===== config.mk =====
export PLATFORM = ihp-sg13g2
export DESIGN_NAME = rnd_seq_controller_flat
export DESIGN_NICKNAME = d
export VERILOG_FILES = /design/src/rtl/rnd_seq_if.sv /design/src/rtl/rnd_seq_controller.sv /design/src/flat_wrapper.sv
export SDC_FILE = /design/constraint.sdc
export NUM_CORES = 1
export LEC_CHECK = 0
export ABC_AREA = 1
export BUFFER_PORTS_ARGS = -buffer_cell sg13g2_buf_2
export CAP_MARGIN = 30
export CORE_AREA = 20 20 83 86
export CTS_CLUSTER_SIZE = 4
export DETAILED_ROUTE_END_ITERATION = 12
export DIE_AREA = 0 0 103 106
export GPL_TIMING_DRIVEN = 0
export PLACE_DENSITY = 0.69
export REMOVE_ABC_BUFFERS = 1
export SLEW_MARGIN = 20
export SYNTH_ARGS = -nofsm -noshare
export SYNTH_HDL_FRONTEND = slang
export SYNTH_SLANG_ARGS = --single-unit

===== constraint.sdc =====
create_clock -name clk -period 1.8 [get_ports clk]
set_input_delay 0.27 -clock clk [delete_from_list [all_inputs] [get_ports clk]]
set_output_delay 0.27 -clock clk [all_outputs]
set_load 0.02 [all_outputs]

===== src/rtl/rnd_seq_if.sv =====
// Handshake bundle between the hash round sequencer and its controller.
// The stall signal exists only when RND_STALL_EN is defined.
interface rnd_seq_if #(
    parameter int CNT_W = 6
);
    logic             start_rnd;
    logic [CNT_W-1:0] rounds_cfg;
    logic             abort;
`ifdef RND_STALL_EN
    logic             stall;
`endif
    logic             x_init;
    logic             co_init;
    logic             x_en;
    logic             co_en;
    logic [CNT_W-1:0] rnd_idx;
    logic             last_rnd;
    logic             busy;
    logic             done_rnd;
    logic             done_pulse;

    modport master (
`ifdef RND_STALL_EN
        output stall,
`endif
        output start_rnd, rounds_cfg, abort,
        input  x_init, co_init, x_en, co_en,
        input  rnd_idx, last_rnd, busy,
        input  done_rnd, done_pulse
    );

    modport slave (
`ifdef RND_STALL_EN
        input  stall,
`endif
        input  start_rnd, rounds_cfg, abort,
        output x_init, co_init, x_en, co_en,
        output rnd_idx, last_rnd, busy,
        output done_rnd, done_pulse
    );
endinterface


===== src/rtl/rnd_seq_controller.sv =====
// Round sequencer: IDLE -> INIT -> RUN (N rounds) -> DONE -> IDLE.
// Optional RND_STALL_EN adds a stall input that freezes RUN progress.
module rnd_seq_controller #(
    parameter int ROUNDS = 64
) (
    input logic     clk,
    input logic     rst_n,
    rnd_seq_if.slave bus
);
    localparam int CNT_W = $clog2(ROUNDS);
    localparam logic [CNT_W-1:0] LAST_MAX = CNT_W'(ROUNDS - 1);

    typedef enum logic [1:0] {
        S_IDLE,
        S_INIT,
        S_RUN,
        S_DONE
    } state_t;

    state_t           state_q, state_d;
    logic [CNT_W-1:0] cnt_q, cnt_d;
    logic [CNT_W-1:0] last_q, last_d;
    logic             stall_w;
    logic             run_w;
    logic             at_last;

`ifdef RND_STALL_EN
    assign stall_w = bus.stall;
`else
    assign stall_w = 1'b0;
`endif

    always_ff @(posedge clk or negedge rst_n) begin
        if (!rst_n) begin
            state_q <= S_IDLE;
            cnt_q   <= '0;
            last_q  <= LAST_MAX;
        end else begin
            state_q <= state_d;
            cnt_q   <= cnt_d;
            last_q  <= last_d;
        end
    end

    assign at_last = (cnt_q == last_q);

    always_comb begin
        state_d = state_q;
        cnt_d   = cnt_q;
        last_d  = last_q;
        unique case (state_q)
            S_IDLE: begin
                cnt_d = '0;
                if (bus.start_rnd && !bus.abort) begin
                    state_d = S_INIT;
                    // last_q holds N-1 so a zero config maps to ROUNDS
                    if (bus.rounds_cfg == '0) begin
                        last_d = LAST_MAX;
                    end else begin
                        last_d = bus.rounds_cfg - 1'b1;
                    end
                end
            end
            S_INIT: begin
                cnt_d   = '0;
                state_d = bus.abort ? S_IDLE : S_RUN;
            end
            S_RUN: begin
                if (bus.abort) begin
                    state_d = S_IDLE;
                    cnt_d   = '0;
                end else if (!stall_w) begin
                    if (at_last) begin
                        state_d = S_DONE;
                    end else begin
                        cnt_d = cnt_q + 1'b1;
                    end
                end
            end
            S_DONE: begin
                state_d = S_IDLE;
                cnt_d   = '0;
            end
            default: begin
                state_d = S_IDLE;
                cnt_d   = '0;
            end
        endcase
    end

    assign run_w          = (state_q == S_RUN);
    assign bus.x_init     = (state_q == S_INIT);
    assign bus.co_init    = (state_q == S_INIT);
    assign bus.x_en       = run_w && !stall_w;
    assign bus.co_en      = run_w && !stall_w;
    assign bus.rnd_idx    = cnt_q;
    assign bus.last_rnd   = run_w && at_last;
    assign bus.busy       = (state_q != S_IDLE);
    assign bus.done_rnd   = (state_q == S_IDLE);
    assign bus.done_pulse = (state_q == S_DONE);
endmodule


===== src/flat_wrapper.sv =====
// flat-port wrapper written by rule: the top's interface ports become plain ports
module rnd_seq_controller_flat 
#(
    parameter int ROUNDS = 64
)
  (clk, rst_n, bus_start_rnd, bus_rounds_cfg, bus_abort, bus_x_init, bus_co_init, bus_x_en, bus_co_en, bus_rnd_idx, bus_last_rnd, bus_busy, bus_done_rnd, bus_done_pulse);
  rnd_seq_if #(.CNT_W((6))) bus_i ();
  input logic clk;
  input logic rst_n;
  input wire logic [$bits(bus_i.start_rnd)-1:0] bus_start_rnd;
  input wire logic [$bits(bus_i.rounds_cfg)-1:0] bus_rounds_cfg;
  input wire logic [$bits(bus_i.abort)-1:0] bus_abort;
  output wire logic [$bits(bus_i.x_init)-1:0] bus_x_init;
  output wire logic [$bits(bus_i.co_init)-1:0] bus_co_init;
  output wire logic [$bits(bus_i.x_en)-1:0] bus_x_en;
  output wire logic [$bits(bus_i.co_en)-1:0] bus_co_en;
  output wire logic [$bits(bus_i.rnd_idx)-1:0] bus_rnd_idx;
  output wire logic [$bits(bus_i.last_rnd)-1:0] bus_last_rnd;
  output wire logic [$bits(bus_i.busy)-1:0] bus_busy;
  output wire logic [$bits(bus_i.done_rnd)-1:0] bus_done_rnd;
  output wire logic [$bits(bus_i.done_pulse)-1:0] bus_done_pulse;
  assign bus_i.start_rnd = bus_start_rnd;
  assign bus_i.rounds_cfg = bus_rounds_cfg;
  assign bus_i.abort = bus_abort;
  assign bus_x_init = bus_i.x_init;
  assign bus_co_init = bus_i.co_init;
  assign bus_x_en = bus_i.x_en;
  assign bus_co_en = bus_i.co_en;
  assign bus_rnd_idx = bus_i.rnd_idx;
  assign bus_last_rnd = bus_i.last_rnd;
  assign bus_busy = bus_i.busy;
  assign bus_done_rnd = bus_i.done_rnd;
  assign bus_done_pulse = bus_i.done_pulse;
  rnd_seq_controller #(.ROUNDS(ROUNDS)) u_core (.clk(clk), .rst_n(rst_n), .bus(bus_i));
endmodule

===== ihp-sg13g2_excerpts/config.mk =====
# Some lines of ihp-sg13g2/config.mk
# A value set with ?= is a default, which the design's own settings replace.
export DONT_USE_CELLS += \
sg13g2_lgcp_1 \
sg13g2_sighold \
sg13g2_slgcp_1 \
sg13g2_dfrbp_2
export CORE_MARGIN ?= 17.5
export PLACE_DENSITY ?= 0.65
export MIN_ROUTING_LAYER    ?= Metal2
export MAX_ROUTING_LAYER    ?= Metal5

===== ihp-sg13g2_excerpts/tech.lef =====
# Some lines of ihp-sg13g2/lef/sg13g2_tech.lef
LAYER Metal2
  TYPE ROUTING ;
  DIRECTION VERTICAL ;
  PITCH 0.48 ;
  WIDTH 0.20 ;
END Metal2
LAYER Metal3
  TYPE ROUTING ;
  DIRECTION HORIZONTAL ;
  PITCH 0.42 ;
  WIDTH 0.20 ;
END Metal3
LAYER Metal4
  TYPE ROUTING ;
  DIRECTION VERTICAL ;
  PITCH 0.48 ;
  WIDTH 0.20 ;
END Metal4
LAYER Metal5
  TYPE ROUTING ;
  DIRECTION HORIZONTAL ;
  PITCH 0.42 ;
  WIDTH 0.20 ;
END Metal5
# Some lines of ihp-sg13g2/lef/sg13g2_stdcell.lef
SITE CoreSite
  CLASS CORE ;
  SIZE 0.48 BY 3.78 ;
END CoreSite

===== ihp-sg13g2_excerpts/setRC.tcl =====
# Some lines of ihp-sg13g2/setRC.tcl
# Resistance in kohm and capacitance in pF, per um of wire. Final timing uses extracted values instead.
set_layer_rc -layer Metal2 -resistance 2.53519E-03 -capacitance 1.69121E-04
set_layer_rc -layer Metal3 -resistance 1.54329E-03 -capacitance 1.82832E-04
set_layer_rc -layer Metal4 -resistance 6.31424E-04 -capacitance 1.66454E-04
set_layer_rc -layer Metal5 -resistance 6.84051E-04 -capacitance 8.57431E-05
set_wire_rc -signal -resistance 2.07259E-03 -capacitance 1.73072E-04
set_wire_rc -clock -resistance 2.48603E-03 -capacitance 1.44812E-04

===== ihp-sg13g2_excerpts/cells.lib =====
/* Parts of the Liberty data used for synthesis and timing (excerpt, values as in the source).
   Cells: for some kinds of gate, the type with the most total area after synthesis (run 1). It also
   covers part of the worst setup path after layout (run 1). Delay tables are given for some arcs of
   that path. Everything else is left out. */
/* ihp-sg13g2/lib/sg13g2_stdcell_typ_1p20V_25C.lib */
library (sg13g2_stdcell_typ_1p20V_25C) {
  delay_model : table_lookup;
  capacitive_load_unit (1,pf);
  leakage_power_unit : "1pW";
  time_unit : "1ns";
  voltage_unit : "1V";
  nom_temperature : 25;
  nom_voltage : 1.2;
  operating_conditions (sg13g2_stdcell_typ_1p20V_25C) {
    process : 1;
    temperature : 25;
    voltage : 1.2;
  }
  lu_table_template (TIMING_DELAY_7x7ds1) {
    variable_1 : input_net_transition;
    variable_2 : total_output_net_capacitance;
  }
  cell (sg13g2_buf_1) {
    area : 7.2576;
    pin (X) {
      direction : "output";
      function : "A";
      timing () {
        related_pin : "A";
        timing_sense : positive_unate;
        timing_type : combinational;
        cell_fall (TIMING_DELAY_7x7ds1) {
          index_1 ("0.0186, 0.0966, 0.174, 0.3294, 0.6408, 1.263, 2.5074");
          index_2 ("0.001, 0.0234, 0.039, 0.0648, 0.108, 0.18, 0.3");
          values ( \
            "0.0526983, 0.107891, 0.142774, 0.200168, 0.296146, 0.455843, 0.722237", \
            "0.0854813, 0.142136, 0.177085, 0.234525, 0.330515, 0.491617, 0.756459", \
            "0.105421, 0.163464, 0.198522, 0.256115, 0.352066, 0.511884, 0.778005", \
            "0.132725, 0.194589, 0.229552, 0.287209, 0.383192, 0.54323, 0.809102", \
            "0.16867, 0.237272, 0.27227, 0.32979, 0.425438, 0.585066, 0.851331", \
            "0.212305, 0.292907, 0.329177, 0.387075, 0.482603, 0.641712, 0.908017", \
            "0.262584, 0.362418, 0.402889, 0.463657, 0.559591, 0.719389, 0.985341" \
          );
        }
      }
    }
    pin (A) {
      direction : "input";
      capacitance : 0.00226339;
    }
  }
  cell (sg13g2_dfrbpq_1) {
    area : 48.9888;
    cell_leakage_power : 510.516;
    pin (Q) {
      direction : "output";
      function : "IQ";
    }
    pin (CLK) {
      direction : "input";
      capacitance : 0.00276968;
    }
    pin (D) {
      direction : "input";
      capacitance : 0.00141962;
    }
    pin (RESET_B) {
      direction : "input";
      capacitance : 0.00508666;
    }
    ff (IQ,IQN) {
      clear : "RESET_B'";
      clocked_on : "CLK";
      next_state : "D";
    }
  }
  cell (sg13g2_inv_1) {
    area : 5.4432;
    cell_leakage_power : 63.0032;
    pin (Y) {
      direction : "output";
      function : "!(A)";
    }
    pin (A) {
      direction : "input";
      capacitance : 0.00286745;
    }
  }
  cell (sg13g2_nand2_1) {
    area : 7.2576;
    cell_leakage_power : 81.2456;
    pin (Y) {
      direction : "output";
      function : "!(A*B)";
    }
    pin (A) {
      direction : "input";
      capacitance : 0.00288593;
    }
    pin (B) {
      direction : "input";
      capacitance : 0.00297812;
    }
  }
  cell (sg13g2_nand2b_1) {
    area : 9.072;
    pin (Y) {
      direction : "output";
      function : "!(!A_N*B)";
      timing () {
        related_pin : "A_N";
        timing_sense : positive_unate;
        timing_type : combinational;
        cell_rise (TIMING_DELAY_7x7ds1) {
          index_1 ("0.0186, 0.0966, 0.174, 0.3294, 0.6408, 1.263, 2.5074");
          index_2 ("0.001, 0.0234, 0.039, 0.0648, 0.108, 0.18, 0.3");
          values ( \
            "0.0520899, 0.117563, 0.161084, 0.23316, 0.35317, 0.5536, 0.887144", \
            "0.0854411, 0.151485, 0.195193, 0.267197, 0.387421, 0.587662, 0.921631", \
            "0.106475, 0.173123, 0.216762, 0.288729, 0.409, 0.609352, 0.943071", \
            "0.136113, 0.205001, 0.248552, 0.320037, 0.440378, 0.640785, 0.97438", \
            "0.176159, 0.251246, 0.294552, 0.365985, 0.48575, 0.68581, 1.01954", \
            "0.230913, 0.318409, 0.361631, 0.432675, 0.552261, 0.75204, 1.08467", \
            "0.301708, 0.409804, 0.456663, 0.529058, 0.649462, 0.848381, 1.18183" \
          );
        }
      }
    }
    pin (A_N) {
      direction : "input";
      capacitance : 0.00224218;
    }
    pin (B) {
      direction : "input";
      capacitance : 0.00302537;
    }
  }
  cell (sg13g2_xnor2_1) {
    area : 14.5152;
    cell_leakage_power : 194.767;
    pin (Y) {
      direction : "output";
      function : "!(A^B)";
    }
    pin (A) {
      direction : "input";
      capacitance : 0.00562179;
    }
    pin (B) {
      direction : "input";
      capacitance : 0.00508831;
    }
  }
}

* Cells and area after synthesis (run 1), for the excerpt's cell types
** Instances and area
- dfrbpq_1 :: number 14, area 685.8 um2
- nand2_1 :: number 25, area 181.4 um2
- xnor2_1 :: number 6, area 87.1 um2
- inv_1 :: number 14, area 76.2 um2
- nand2b_1 :: number 3, area 27.2 um2
- buf_1 :: number 2, area 14.5 um2
- other types (16) :: number 48, area 486.3 um2
- all cells :: number 112, area 1558.6 um2

* Worst setup path after layout (run 1), arc by arc
Extracted parasitics: loads include the wires, and delays are computed at the effective capacitance, not at the whole load.
** Launch
- Kind :: reg2out
- Launch clock arrival :: 0.1807 ns
** Arcs
- dfrbpq_1 :: arc CLK->Q, edge in and out rise->rise, wire delay to the input 0.0000 ns, input slew 0.0865 ns, load capacitance 0.0287 pF, cell delay 0.2692 ns, output arrival 0.4500 ns
- nand2b_1 :: arc A_N->Y, edge in and out rise->rise, wire delay to the input 0.0004 ns, input slew 0.1220 ns, load capacitance 0.0073 pF, cell delay 0.1110 ns, output arrival 0.5614 ns
- nand2_2 :: arc B->Y, edge in and out rise->fall, wire delay to the input 0.0001 ns, input slew 0.0436 ns, load capacitance 0.0060 pF, cell delay 0.0525 ns, output arrival 0.6139 ns
- nor2_2 :: arc B->Y, edge in and out fall->rise, wire delay to the input 0.0000 ns, input slew 0.0320 ns, load capacitance 0.0057 pF, cell delay 0.0495 ns, output arrival 0.6634 ns
- nand3_1 :: arc A->Y, edge in and out rise->fall, wire delay to the input 0.0000 ns, input slew 0.0440 ns, load capacitance 0.0100 pF, cell delay 0.1083 ns, output arrival 0.7718 ns
- buf_1 :: arc A->X, edge in and out fall->fall, wire delay to the input 0.0001 ns, input slew 0.1048 ns, load capacitance 0.0354 pF, cell delay 0.1709 ns, output arrival 0.9428 ns
- nor2b_1 :: arc A->Y, edge in and out fall->rise, wire delay to the input 0.0006 ns, input slew 0.1154 ns, load capacitance 0.0031 pF, cell delay 0.0752 ns, output arrival 1.0186 ns
- buf_2 :: arc A->X, edge in and out rise->rise, wire delay to the input 0.0000 ns, input slew 0.0615 ns, load capacitance 0.0228 pF, cell delay 0.1101 ns, output arrival 1.1288 ns
** At the end point
- Data arrival time :: 1.1291 ns
- Data required time :: 1.5300 ns
- Setup slack :: 0.4009 ns

==> Implementation_results.wiki, run 1 <==
{| class="wikitable"
! Metric !! Value
|-
| Run status || finished, final reports clean
|-
| Worst clock skew || 11.7 ps
|-
| Critical path start-end classification || flop to primary output
|-
| Max-fanout violation count || 0
|-
| Initial drt markers || 29
|-
| Critical R2R Launch || u_core.bus.rnd_idx[1]
|-
| Yosys reg bits || 14
|-
| Destination of the critical timing path || bus_last_rnd
|-
| WP data arrival || 1130 ps
|-
| Sum of negative setup slack || 0 ps
|-
| Max-cap check violation count || 0
|-
| Endpoint of the worst register-to-register path || u_core.bus.rnd_idx[3]
|-
| Mux contribution to synthesized area || 1.16%
|-
| Setup violation total in the final timing report || 0
|-
| Tap cell count || 0
|-
| Vias in the first global route || 741
|-
| Path depth of the worst reg2reg path || 8
|-
| Critical path data required time || 1530 ps
|-
| Initial antenna violation count || 0
|-
| Routed length on Metal3 || 1.16 mm
|-
| Simple-Gate Fraction of Synth Area || 34.9%
|-
| Vias || 701
|-
| Count of instances resized after the clock tree is built || 0
|-
| Antenna violation net count after detailed routing || 0
|-
| Logic depth of the worst setup path including buffers || 7
|-
| Routed wire length || 2.73 mm
|-
| Core Rows || 16
|-
| Root Buffer Master || buf_2
|-
| Pin count of the biggest net entering global routing || 9
|-
| Cell type group with the largest total delay on the critical path || simple AND/OR/NAND/NOR gates
|-
| Min-delay src || bus_abort
|-
| Starting utilization of the core area || 41.3%
|-
| Deepest level of the CTS H-tree || 1
|-
| Area inside the core boundary || 3770 sq um
|-
| Number of synthesis warnings || 1
|-
| Slowest stage cell on the critical path || dfrbpq_1
|-
| Worst Hold Class || primary input to flop
|-
| Routed length on Metal4 || 52 um
|-
| Buffers on Ports || 23
|-
| Post-DP HPWL || 2.30 mm
|-
| Unrepaired setup endpoints after global routing || no
|-
| Remaining routing DRC violations || 0
|-
| Xor/xnor share of the synthesized area || 7.45%
|-
| Remaining global-route overflow || 0
|-
| TritonCTS clock tree || done
|-
| Die Y-Extent || 106 um
|-
| Synthesized area per cell || 13.9 sq um
|-
| Num Clock Sinks || 14
|-
| Global-route wire length before repair || 4.63 mm
|-
| Growth of design area from synthesis to finish || 14.1%
|-
| Power density over the cells || 385 nW/um^2
|-
| Peak per-stage delay on the critical path || 270 ps
|-
| Maximum frequency from static timing analysis || 715 MHz
|-
| Worst-Margin Slew || 307 ps
|-
| Sum of buffers and inverters on the critical path || 2
|-
| Count of nets after finishing || 149
|-
| Main combinational cell family by area after synthesis || simple AND/OR/NAND/NOR gates
|-
| Number of distinct library cells after synthesis || 22
|-
| Sequential area share after synthesis || 44.0%
|-
| Gate Count Post-Synth || 112
|-
| Die area || 10,900 sq um
|-
| Element type at the critical path start || flop
|-
| Detailed-routing iteration count for the pre-antenna-repair pass || 4
|-
| Relative slew slack || 87.7%
|-
| Maximum VDD drop || 0.00410 V
|-
| TritonCTS Buffers || 3
|-
| Drt wl/cell || 20.0 um
|-
| Quantity of hold-fixing buffers added after cts || 0
|-
| Critical path startpoint || u_core.bus.rnd_idx[1]
|-
| Ratio of routed vias to standard cells || 5.12
|-
| Routed Metal2 length || 1.52 mm
|-
| GP Congestion || 0.508
|-
| Diodes inserted || 0
|-
| Worst-path fanout max || 8
|-
| Clock-pin slew on the worst setup and hold paths || 90 ps
|-
| Count of boundary I/O pins || 24
|-
| Share of final-layout standard cells stronger than drive strength 1 || 27.7%
|-
| Clock insertion delay at the later pin of the skew report || 180 ps
|-
| Critical Path Sink Type || primary output
|-
| Max-slew violation total from the final report || 0
|-
| Fin crit period || 1400 ps
|-
| Series of cell instances along the critical path || nand2b_1 > nand2_2 > nor2_2 > nand3_1 > buf_1 > nor2b_1 > buf_2
|-
| Synthesized-area fraction occupied by ao, oa, aoi and oai cells || 4.66%
|-
| Number of hold violations in the final report || 0
|-
| Slack of the worst reg-to-reg path || 670 ps
|-
| Overall global routing resource usage || 3.91%
|-
| Width of the die || 103 um
|-
| Mapped cell area || 1560 sq um
|-
| Final worst path period share || 77.7%
|-
| Leak || 128 nW
|-
| # Post-CTS Setup Buffers || 0
|-
| Final design utilization || 47.1%
|-
| Longest Clk Path Bufs || 2
|}
registers in the layout, summed over array words and instances, names as in the netlist:
name                flops
u_core.state_q          2
u_core.bus.rnd_idx      6
u_core.last_q           6
power breakdown:
part	total, W	switching, W	internal [W]
Combinational	0.000108	0.0000571	0.0000508
Clock	0.0000972	0.0000633	0.0000337
Sequential	0.000479	0.0000181	0.000461
Total	0.000684	0.000138	0.000545
routing by layer:
layer | up-vias | global-route usage (%) | part of all wire, %
Metal3 | 8 | 5.33 | 43
Metal1 | 407 | - | -
Metal4 | 0 | 0.138 | 1.9
Metal5 | - | 0 | 0
Metal2 | 286 | 11.1 | 56
through the flow:
step	setup slack, ps	total power (W)	area, sq um	instances	hold WS, ps
after floorplan	604	0.000558	1520	108	276
after global placement	541	0.000592	1730	131	289
after detailed placement	613	0.000599	1750	134	296
after CTS	380	0.000691	1780	137	211
after global routing	263	0.000713	1780	137	207
final	401	0.000684	1780	137	217
worst register-to-register path: stages, from the launching register on:
cell,delay (ps)
dfrbpq_1,270
nand2b_1,110
nand2_2,50
nor2_2,50
nand3_1,110
buf_1,170
nor2_2,140
nand2_1,70
nand2_1,40
synthesized netlist by cell type, drive strengths merged:
library cell	number	area (sq um)
nor2b	4	39.9
nand2	27	203
nor3	3	41.7
dfrbpq	14	686
mux2	1	18.1
nor2	10	90.7
inv	15	83.5
xnor2	6	87.1
buf	4	38.1
nand2b	4	41.7
nand3	14	127
a21oi	3	27.2
o21ai	5	45.4
xor2	2	29.0
how the worst min path moves through the flow:
stage / end / slack [ps] / cells after the start
floorplan: u_core.last_q[2] / 280 / 2
global placement: u_core.last_q[2] / 290 / 2
detailed placement: u_core.last_q[2] / 300 / 2
CTS: u_core.state_q[1] / 210 / 2
global route: u_core.state_q[1] / 210 / 2
finish: u_core.state_q[1] / 220 / 2
cell families after synthesis:
kind of cell,count (synthesis)
AND/OR/NAND/NOR,62
AO/OA/AOI/OAI,8
multiplexers,1
XOR/XNOR,8
buffers and inverters,19
flip-flops,14
area by class of cell:
type / instances / area [sq um]
inverters: 15 / 83.5
multi-input cells: 79 / 751
clock buffers: 3 / 27.2
repair buffers: 26 / 230
flip-flops and latches: 14 / 686
fillers: 251 / 2000
cells in the final DEF (no fill, tap or decap), drive strengths merged, types with 3 or more instances in the layout:
cell,count
buf,29
nand2,27
inv,15
nand3,14
dfrbpq,14
nor2,10
xnor2,6
o21ai,5
nor2b,4
nand2b,4
a21oi,3
nor3,3
(Power assumes the default switching activity.)
==> run 2, diff against run 1 <==
--- a/config.mk
+++ b/config.mk
@@ -5,7 +5,7 @@
 export SDC_FILE = /design/constraint.sdc
 export NUM_CORES = 1
 export LEC_CHECK = 0
-export ABC_AREA = 1
+export ABC_AREA = 0
 export BUFFER_PORTS_ARGS = -buffer_cell sg13g2_buf_2
 export CAP_MARGIN = 30
 export CORE_AREA = 20 20 83 86
@@ -13,7 +13,7 @@
 export DETAILED_ROUTE_END_ITERATION = 12
 export DIE_AREA = 0 0 103 106
 export GPL_TIMING_DRIVEN = 0
-export PLACE_DENSITY = 0.69
+export PLACE_DENSITY = 0.66
 export REMOVE_ABC_BUFFERS = 1
 export SLEW_MARGIN = 20
 export SYNTH_ARGS = -nofsm -noshare
==> constraint.sdc (replaced) <==
create_clock -name clk -period 1.3 [get_ports clk]
set_input_delay 0.195 -clock clk [delete_from_list [all_inputs] [get_ports clk]]
set_output_delay 0.195 -clock clk [all_outputs]
set_load 0.02 [all_outputs]
==> run 2 against run 1 <==
- area after synthesis fell by 5.4%
- critical path type unchanged
- first-iteration DRC count rose by 52%
- cell area fell by 3.8%
- power rose by 33%
- register-to-register slack got worse by 480 ps
- synthesized cell count fell by 21%
- via count fell by 8.8%
==> Implementation_results.wiki, run 2 <==
{| class="wikitable"
! Metric !! Value
|-
| Growth of design area from synthesis to finish || 16.0%
|-
| Element type at the critical path start || flop
|-
| Final worst path period share || 88.9%
|-
| Worst-path fanout max || 6 (-2)
|-
| Width of the die || 103 um (unchanged)
|-
| Post-DP HPWL || 2.12 mm (-7.7%)
|-
| Starting utilization of the core area || 39.1% (-2.2 points)
|-
| Relative slew slack || 90.5% (+2.8 points)
|-
| Num Clock Sinks || 14 (unchanged)
|-
| Synthesized area per cell || 16.6 sq um (+19%)
|-
| Library cell occupying the most area in the post-synthesis netlist || dfrbpq_1
|-
| Most frequent cells in the layout || buf_2 (26), dfrbpq_1 (14), xnor2_1 (8)
|-
| Peak per-stage delay on the critical path || 250 ps (-20 ps)
|-
| Mapped cell area || 1480 sq um (-5.4%)
|-
| Number of synthesis warnings || 1 (unchanged)
|-
| Ratio of routed vias to standard cells || 5.56 (+8.6%)
|-
| # Post-CTS Setup Buffers || 1 (+1)
|-
| Gate Count Post-Synth || 89 (-21%)
|-
| Sum of buffers and inverters on the critical path || 1 (-1)
|-
| Initial antenna violation count || 0 (unchanged)
|-
| Detailed-routing iteration count for the pre-antenna-repair pass || 4 (unchanged)
|-
| Longest Clk Path Bufs || 2 (unchanged)
|-
| Quantity of hold-fixing buffers added after cts || 0 (unchanged)
|-
| Count of boundary I/O pins || 24 (unchanged)
|-
| Vias in the first global route || 678 (-8.5%)
|-
| TritonCTS Buffers || 3 (unchanged)
|-
| Tap cell count || 0 (unchanged)
|-
| Yosys reg bits || 14 (unchanged)
|-
| Cell type group with the largest total delay on the critical path || simple AND/OR/NAND/NOR gates
|-
| Commonest non-fill, non-tap cell in the layout || buf_2
|-
| Share of final-layout standard cells stronger than drive strength 1 || 25.2% (-2.5 points)
|-
| Unrepaired setup endpoints after global routing || no
|-
| Antenna violation net count after detailed routing || 0 (unchanged)
|-
| Die area || 10,900 sq um (unchanged)
|-
| Cell count after placement || 111 (-17%)
|-
| Clock insertion delay at the later pin of the skew report || 170 ps (about the same)
|-
| Fin crit period || 1160 ps
|-
| Initial drt markers || 44 (+52%)
|-
| Run status || finished, final reports clean
|-
| Cell area after placement || 1680 sq um (-4.2%)
|-
| Series of cell instances along the critical path || xnor2_1 > nor4_2 > and3_1 > buf_2
|-
| Diodes inserted || 0 (unchanged)
|-
| Worst clock skew || 5.46 ps (-6.25 ps)
|-
| Count of instances resized after the clock tree is built || 0 (unchanged)
|-
| WP data arrival || 960 ps (-170 ps)
|-
| Critical R2R Launch || u_core.bus.rnd_idx[1]
|-
| Power density over the cells || 531 nW/um^2 (+38%)
|-
| Non-filler cells, final || 115 (-16%)
|-
| Number of hold violations in the final report || 0 (unchanged)
|-
| Leak || 136 nW (+6.2%)
|-
| Post-Layout Inst Area || 1710 sq um (-3.8%)
|-
| Area fraction of the dominant cell type after synthesis || 46.5% (+2.5 points)
|-
| Max-slew violation total from the final report || 0 (unchanged)
|-
| Deepest level of the CTS H-tree || 1 (unchanged)
|-
| Global-route wire length before repair || 4.30 mm (-7.2%)
|-
| Max-fanout violation count || 0 (unchanged)
|-
| Number of distinct library cells after synthesis || 23 (+4.5%)
|-
| Count of nets after finishing || 127 (-15%)
|-
| Buffers on Ports || 23 (unchanged)
|-
| Remaining global-route overflow || 0 (unchanged)
|-
| Clock-pin slew on the worst setup and hold paths || 80 ps (about the same)
|-
| Most repeated cell in the gate-level netlist after synthesis || dfrbpq_1
|-
| Maximum frequency from static timing analysis || 866 MHz
|-
| Maximum VDD drop || 0.00417 V (+1.7%)
|-
| Dominant cells by area after synthesis || dfrbpq_1 (46%), mux2_1 (8.6%), xnor2_1 (7.9%)
|-
| Setup violation total in the final timing report || 0 (unchanged)
|-
| Critical path data required time || 1110 ps (-420 ps)
|-
| Worst-Margin Slew || 238 ps (-69.7 ps)
|-
| Area inside the core boundary || 3770 sq um (unchanged)
|-
| Routed wire length || 2.60 mm (-4.9%)
|-
| GP Congestion || 0.508 (about the same)
|-
| Remaining routing DRC violations || 0 (unchanged)
|-
| Overall global routing resource usage || 3.64% (-0.27 points)
|-
| Critical path start-end classification || flop to primary output
|-
| Sum of negative setup slack || 0 ps (unchanged)
|-
| Worst hold margin || 151 ps (-65.3 ps)
|-
| TritonCTS clock tree || done
|-
| Vias || 639 (-8.8%)
|-
| Sequential area share after synthesis || 46.5% (+2.5 points)
|-
| Max-cap check violation count || 0 (unchanged)
|-
| Worst Hold Class || primary input to flop
|-
| Core Rows || 16 (unchanged)
|-
| Critical Path Sink Type || primary output
|-
| Main synth FF type || dfrbpq_1
|-
| Root Buffer Master || buf_2
|-
| Slowest stage cell on the critical path || dfrbpq_1
|-
| Post-synth top cells || dfrbpq_1 (14), xnor2_1 (8), and2_1 (7), mux2_1 (7)
|-
| Pin count of the biggest net entering global routing || 9 (unchanged)
|-
| Die Y-Extent || 106 um (unchanged)
|-
| Min-delay src || bus_abort
|-
| Drt wl/cell || 22.6 um (+13%)
|-
| Critical path startpoint || u_core.bus.rnd_idx[1]
|}
## run 2: changes by cell type in the layout (fill, tap and decap cells not counted), sizes merged, moves of 2 or more
cell   previous run  this run
nor4              0         2
nand3            14         2
a21oi             3         7
and3              0         2
nor2b             4         1
nor2             10         7
mux2              1         7
xnor2             6         8
nand2            27         6
and2              0         7
inv              15         4
or2               0         3
## run 2: power breakdown
| group | switching (W) | internal [W] |
|---|---|---|
| Clock | 0.0000815 | 0.0000465 |
| Combinational | 0.0000684 | 0.0000594 |
| Sequential | 0.0000205 | 0.000631 |
| Total | 0.000170 | 0.000737 |
## run 2: final timing paths
path	end	slack (ps)	cells after the start
min	u_core.state_q[1]	150	2
max reg2reg	u_core.bus.rnd_idx[5]	190	5
max in group asynchronous	u_core.last_q[5]	840	2
min in group asynchronous	u_core.bus.rnd_idx[0]	380	2
min reg2reg	u_core.last_q[5]	300	2
max	bus_last_rnd	140	4
## run 2: per-layer routing
layer | track usage (%) | wire, um | vias up
Metal5 | 0 | 0 | -
Metal4 | 0 | 36 | 0
Metal3 | 5.17 | 1110 | 12
Metal2 | 10.2 | 1450 | 266
Metal1 | - | - | 361
## run 2: kinds of logic after synthesis
| kind of cell | count (synthesis) | share of synthesized area, % |
|---|---|---|
| DFF | 14 | 46.5 |
| buffers and inverters | 8 | 3.44 |
| xor gates and xnor gates | 10 | 9.84 |
| and+or+nand+nor | 38 | 23.9 |
| AOI/OAI and AO/OA | 12 | 7.75 |
| muxes | 7 | 8.61 |
## run 2: worst register-to-register path: stages (launching register included)
cell and delay [ps]:
dfrbpq_1 250, xnor2_1 130, nor4_2 160, buf_1 190, a21oi_1 120, mux2_1 140
## run 2: cell type report
type                            instances  area (sq um)
Inverter                                4          21.8
Fill cell                             235          2060
Sequential cell                        14           686
Multi-Input combinational cell         67           738
Clock buffer                            3          27.2
Timing Repair Buffer                   27           238
## run 2: through the flow
stage	worst slack [ps]	utilization [%]	power [W]
after CTS	129	45.3	0.000915
after floorplan	215	-	0.000743
after global placement	118	43.8	0.000785
after global routing	45.1	45.3	0.000944
final	145	45.3	0.000908
after detailed placement	118	44.4	0.000792
==> run 3, diff against run 2 <==
--- a/config.mk
+++ b/config.mk
@@ -6,14 +6,17 @@
 export NUM_CORES = 1
 export LEC_CHECK = 0
 export ABC_AREA = 0
+export ABC_CLOCK_PERIOD_IN_PS = 1300
 export BUFFER_PORTS_ARGS = -buffer_cell sg13g2_buf_2
 export CAP_MARGIN = 30
-export CORE_AREA = 20 20 83 86
+export CELL_PAD_IN_SITES_DETAIL_PLACEMENT = 0
+export CELL_PAD_IN_SITES_GLOBAL_PLACEMENT = 2
+export CORE_MARGIN = 20
+export CORE_UTILIZATION = 33
 export CTS_CLUSTER_SIZE = 4
 export DETAILED_ROUTE_END_ITERATION = 12
-export DIE_AREA = 0 0 103 106
 export GPL_TIMING_DRIVEN = 0
-export PLACE_DENSITY = 0.66
+export PLACE_DENSITY = 0.84
 export REMOVE_ABC_BUFFERS = 1
 export SLEW_MARGIN = 20
 export SYNTH_ARGS = -nofsm -noshare
==> run 3 against run 2 <==
- fmax decreased by 4.3%
- combinational power about the same
- sequential share of layout area unchanged
- global-route usage is 0.17 points lower
- register-to-register slack got worse by 60 ps
- clock skew fell by 5.1 ps
- die area up 4.6%
- flip-flop and latch count did not move
- worst setup slack worse by 52 ps
- cell area did not move
==> Implementation_results.wiki, run 3 (synthesized netlist as in run 2, its figures left out) <==
{| class="wikitable"
! Metric !! Value
|-
| Run status || finished, final reports clean
|-
| Ratio of routed vias to standard cells || 5.67 (+2.0%)
|-
| Sum of negative setup slack || 0 ps (unchanged)
|-
| Series of cell instances along the critical path || xnor2_1 > nor4_2 > and3_1 > buf_2
|-
| Remaining routing DRC violations || 0 (unchanged)
|-
| Power density over the cells || 531 nW/um^2 (about the same)
|-
| Worst-Margin Slew || 234 ps (-3.88 ps)
|-
| Leak || 149 nW (+9.0%)
|-
| Pin count of the biggest net entering global routing || 9 (unchanged)
|-
| Commonest non-fill, non-tap cell in the layout || buf_2
|-
| Tap cell count || 0 (unchanged)
|-
| Die Y-Extent || 107 um (+0.81%)
|-
| Routed Metal2 length || 1.56 mm (+7.4%)
|-
| Routed wire length || 2.73 mm (+4.8%)
|-
| Global-route wire length before repair || 4.22 mm (-1.8%)
|-
| Quantity of hold-fixing buffers added after cts || 0 (unchanged)
|-
| Area inside the core boundary || 4010 sq um (+6.2%)
|-
| Die area || 11,400 sq um (+4.6%)
|-
| Max-slew violation total from the final report || 0 (unchanged)
|-
| Final worst path period share || 92.8% (+4.0 points)
|-
| Critical Path Sink Type || primary output
|-
| Vias || 652 (+2.0%)
|-
| Number of fill cells in the layout || 259 (+10%)
|-
| Maximum frequency from static timing analysis || 829 MHz (-4.3%)
|-
| Setup violation total in the final timing report || 0 (unchanged)
|-
| Remaining global-route overflow || 0 (unchanged)
|-
| Share of final-layout standard cells stronger than drive strength 1 || 25.2% (unchanged)
|-
| Unrepaired setup endpoints after global routing || no
|-
| Count of nets after finishing || 127 (unchanged)
|-
| TritonCTS clock tree || done
|-
| Final design utilization || 42.7% (-2.6 points)
|-
| Starting utilization of the core area || 36.8% (-2.3 points)
|-
| Element type at the critical path start || flop
|-
| Relative slew slack || 90.7% (+0.15 points)
|-
| Number of hold violations in the final report || 0 (unchanged)
|-
| Count of instances resized after the clock tree is built || 0 (unchanged)
|-
| Root Buffer Master || buf_2
|-
| Maximum VDD drop || 0.00290 V (-31%)
|-
| Max-fanout violation count || 0 (unchanged)
|-
| TritonCTS Buffers || 3 (unchanged)
|-
| Slowest stage cell on the critical path || dfrbpq_1
|-
| Width of the die || 107 um (+3.7%)
|-
| Overall global routing resource usage || 3.47% (-0.17 points)
|-
| Diodes inserted || 0 (unchanged)
|-
| Peak per-stage delay on the critical path || 250 ps (about the same)
|-
| WP data arrival || 1010 ps (+50 ps)
|-
| Antenna violation net count after detailed routing || 0 (unchanged)
|-
| Drt wl/cell || 23.7 um (+4.8%)
|-
| Growth of design area from synthesis to finish || 16.0% (unchanged)
|-
| Num Clock Sinks || 14 (unchanged)
|-
| Worst clock skew || 0.360 ps (-5.10 ps)
|-
| Initial drt markers || 22 (-50%)
|-
| Most frequent cells in the layout || buf_2 (26), dfrbpq_1 (14), xnor2_1 (8)
|-
| Vias in the first global route || 630 (-7.1%)
|-
| Clock-pin slew on the worst setup and hold paths || 70 ps (about the same)
|-
| Max-cap check violation count || 0 (unchanged)
|-
| Fin crit period || 1210 ps (+51.6 ps)
|-
| Initial antenna violation count || 0 (unchanged)
|-
| Core Rows || 16 (unchanged)
|-
| Worst Hold Class || primary input to flop
|-
| Buffers on Ports || 23 (unchanged)
|-
| Critical path data required time || 1110 ps (about the same)
|-
| Detailed-routing iteration count for the pre-antenna-repair pass || 4 (unchanged)
|-
| Post-DP HPWL || 2.17 mm (+2.6%)
|-
| Critical path start-end classification || flop to primary output
|-
| Routed length on Metal3 || 1.14 mm (+2.8%)
|-
| Count of boundary I/O pins || 24 (unchanged)
|-
| Worst-path fanout max || 6 (unchanged)
|-
| Routed length on Metal4 || 23 um (-36%)
|-
| Longest Clk Path Bufs || 2 (unchanged)
|-
| GP Congestion || 0.506 (-0.47%)
|-
| Deepest level of the CTS H-tree || 1 (unchanged)
|-
| Clock insertion delay at the later pin of the skew report || 170 ps (about the same)
|}
==> run 3: layout make-up <==
type / count / area, sq um / area share [%]
Clock buffer: 3 / 27.2 / 1.59
Sequential cell: 14 / 686 / 40.1
Timing Repair Buffer: 27 / 238 / 13.9
Inverter: 4 / 21.8 / 1.27
Multi-Input combinational cell: 67 / 738 / 43.2
==> run 3: final timing paths <==
| path | cells after the start | from | slack, ps | to |
|---|---|---|---|---|
| setup / recovery | 4 | u_core.bus.rnd_idx[1] | 90 | bus_last_rnd |
| hold / removal | 2 | bus_abort | 160 | u_core.state_q[1] |
| setup reg to reg | 5 | u_core.bus.rnd_idx[1] | 130 | u_core.bus.rnd_idx[5] |
| hold reg to reg | 2 | u_core.last_q[5] | 310 | u_core.last_q[5] |
| max in group asynchronous | 2 | rst_n | 850 | u_core.last_q[3] |
| min in group asynchronous | 2 | rst_n | 400 | u_core.bus.rnd_idx[5] |
==> run 3: per-stage QoR <==
stage	std cells	cell area (sq um)	power (W)	setup WS, ps	hold slack, ps
floorplan	85	1450	0.000743	215	248
global placement	108	1650	0.000789	67.7	288
detailed placement	111	1680	0.000793	81.6	290
CTS	115	1710	0.000917	78.6	154
global route	115	1710	0.000946	1.25	155
finish	115	1710	0.000909	93.1	164
==> run 3: report_power, final <==
part	total (W)	switching, W	internal [W]
Sequential	0.000653	0.0000214	0.000631
Clock	0.000128	0.0000813	0.0000465
Combinational	0.000128	0.0000686	0.0000593
==> run 3: worst max-delay path: cells and delay by family (launching register included) <==
kind,cells,cell delay (ps)
DFF,1,250
and+or+nand+nor,2,360
xor gates and xnor gates,1,130
buffers and inverters,1,100
==> run 3: what timing repair did <==
action | CTS | global route
setup buffers | 1 | 0
hold endpoints to repair | 0 | 0
endpoints found under the setup margin | 1 | 0
==> run 3: per-layer routing <==
metal	global-route usage (%)	vias to the layer above	share of wire (%)
Metal1	-	358	-
Metal2	9.45	284	57
Metal3	5.03	10	42
Metal4	0	0	0.84
Metal5	0	-	0
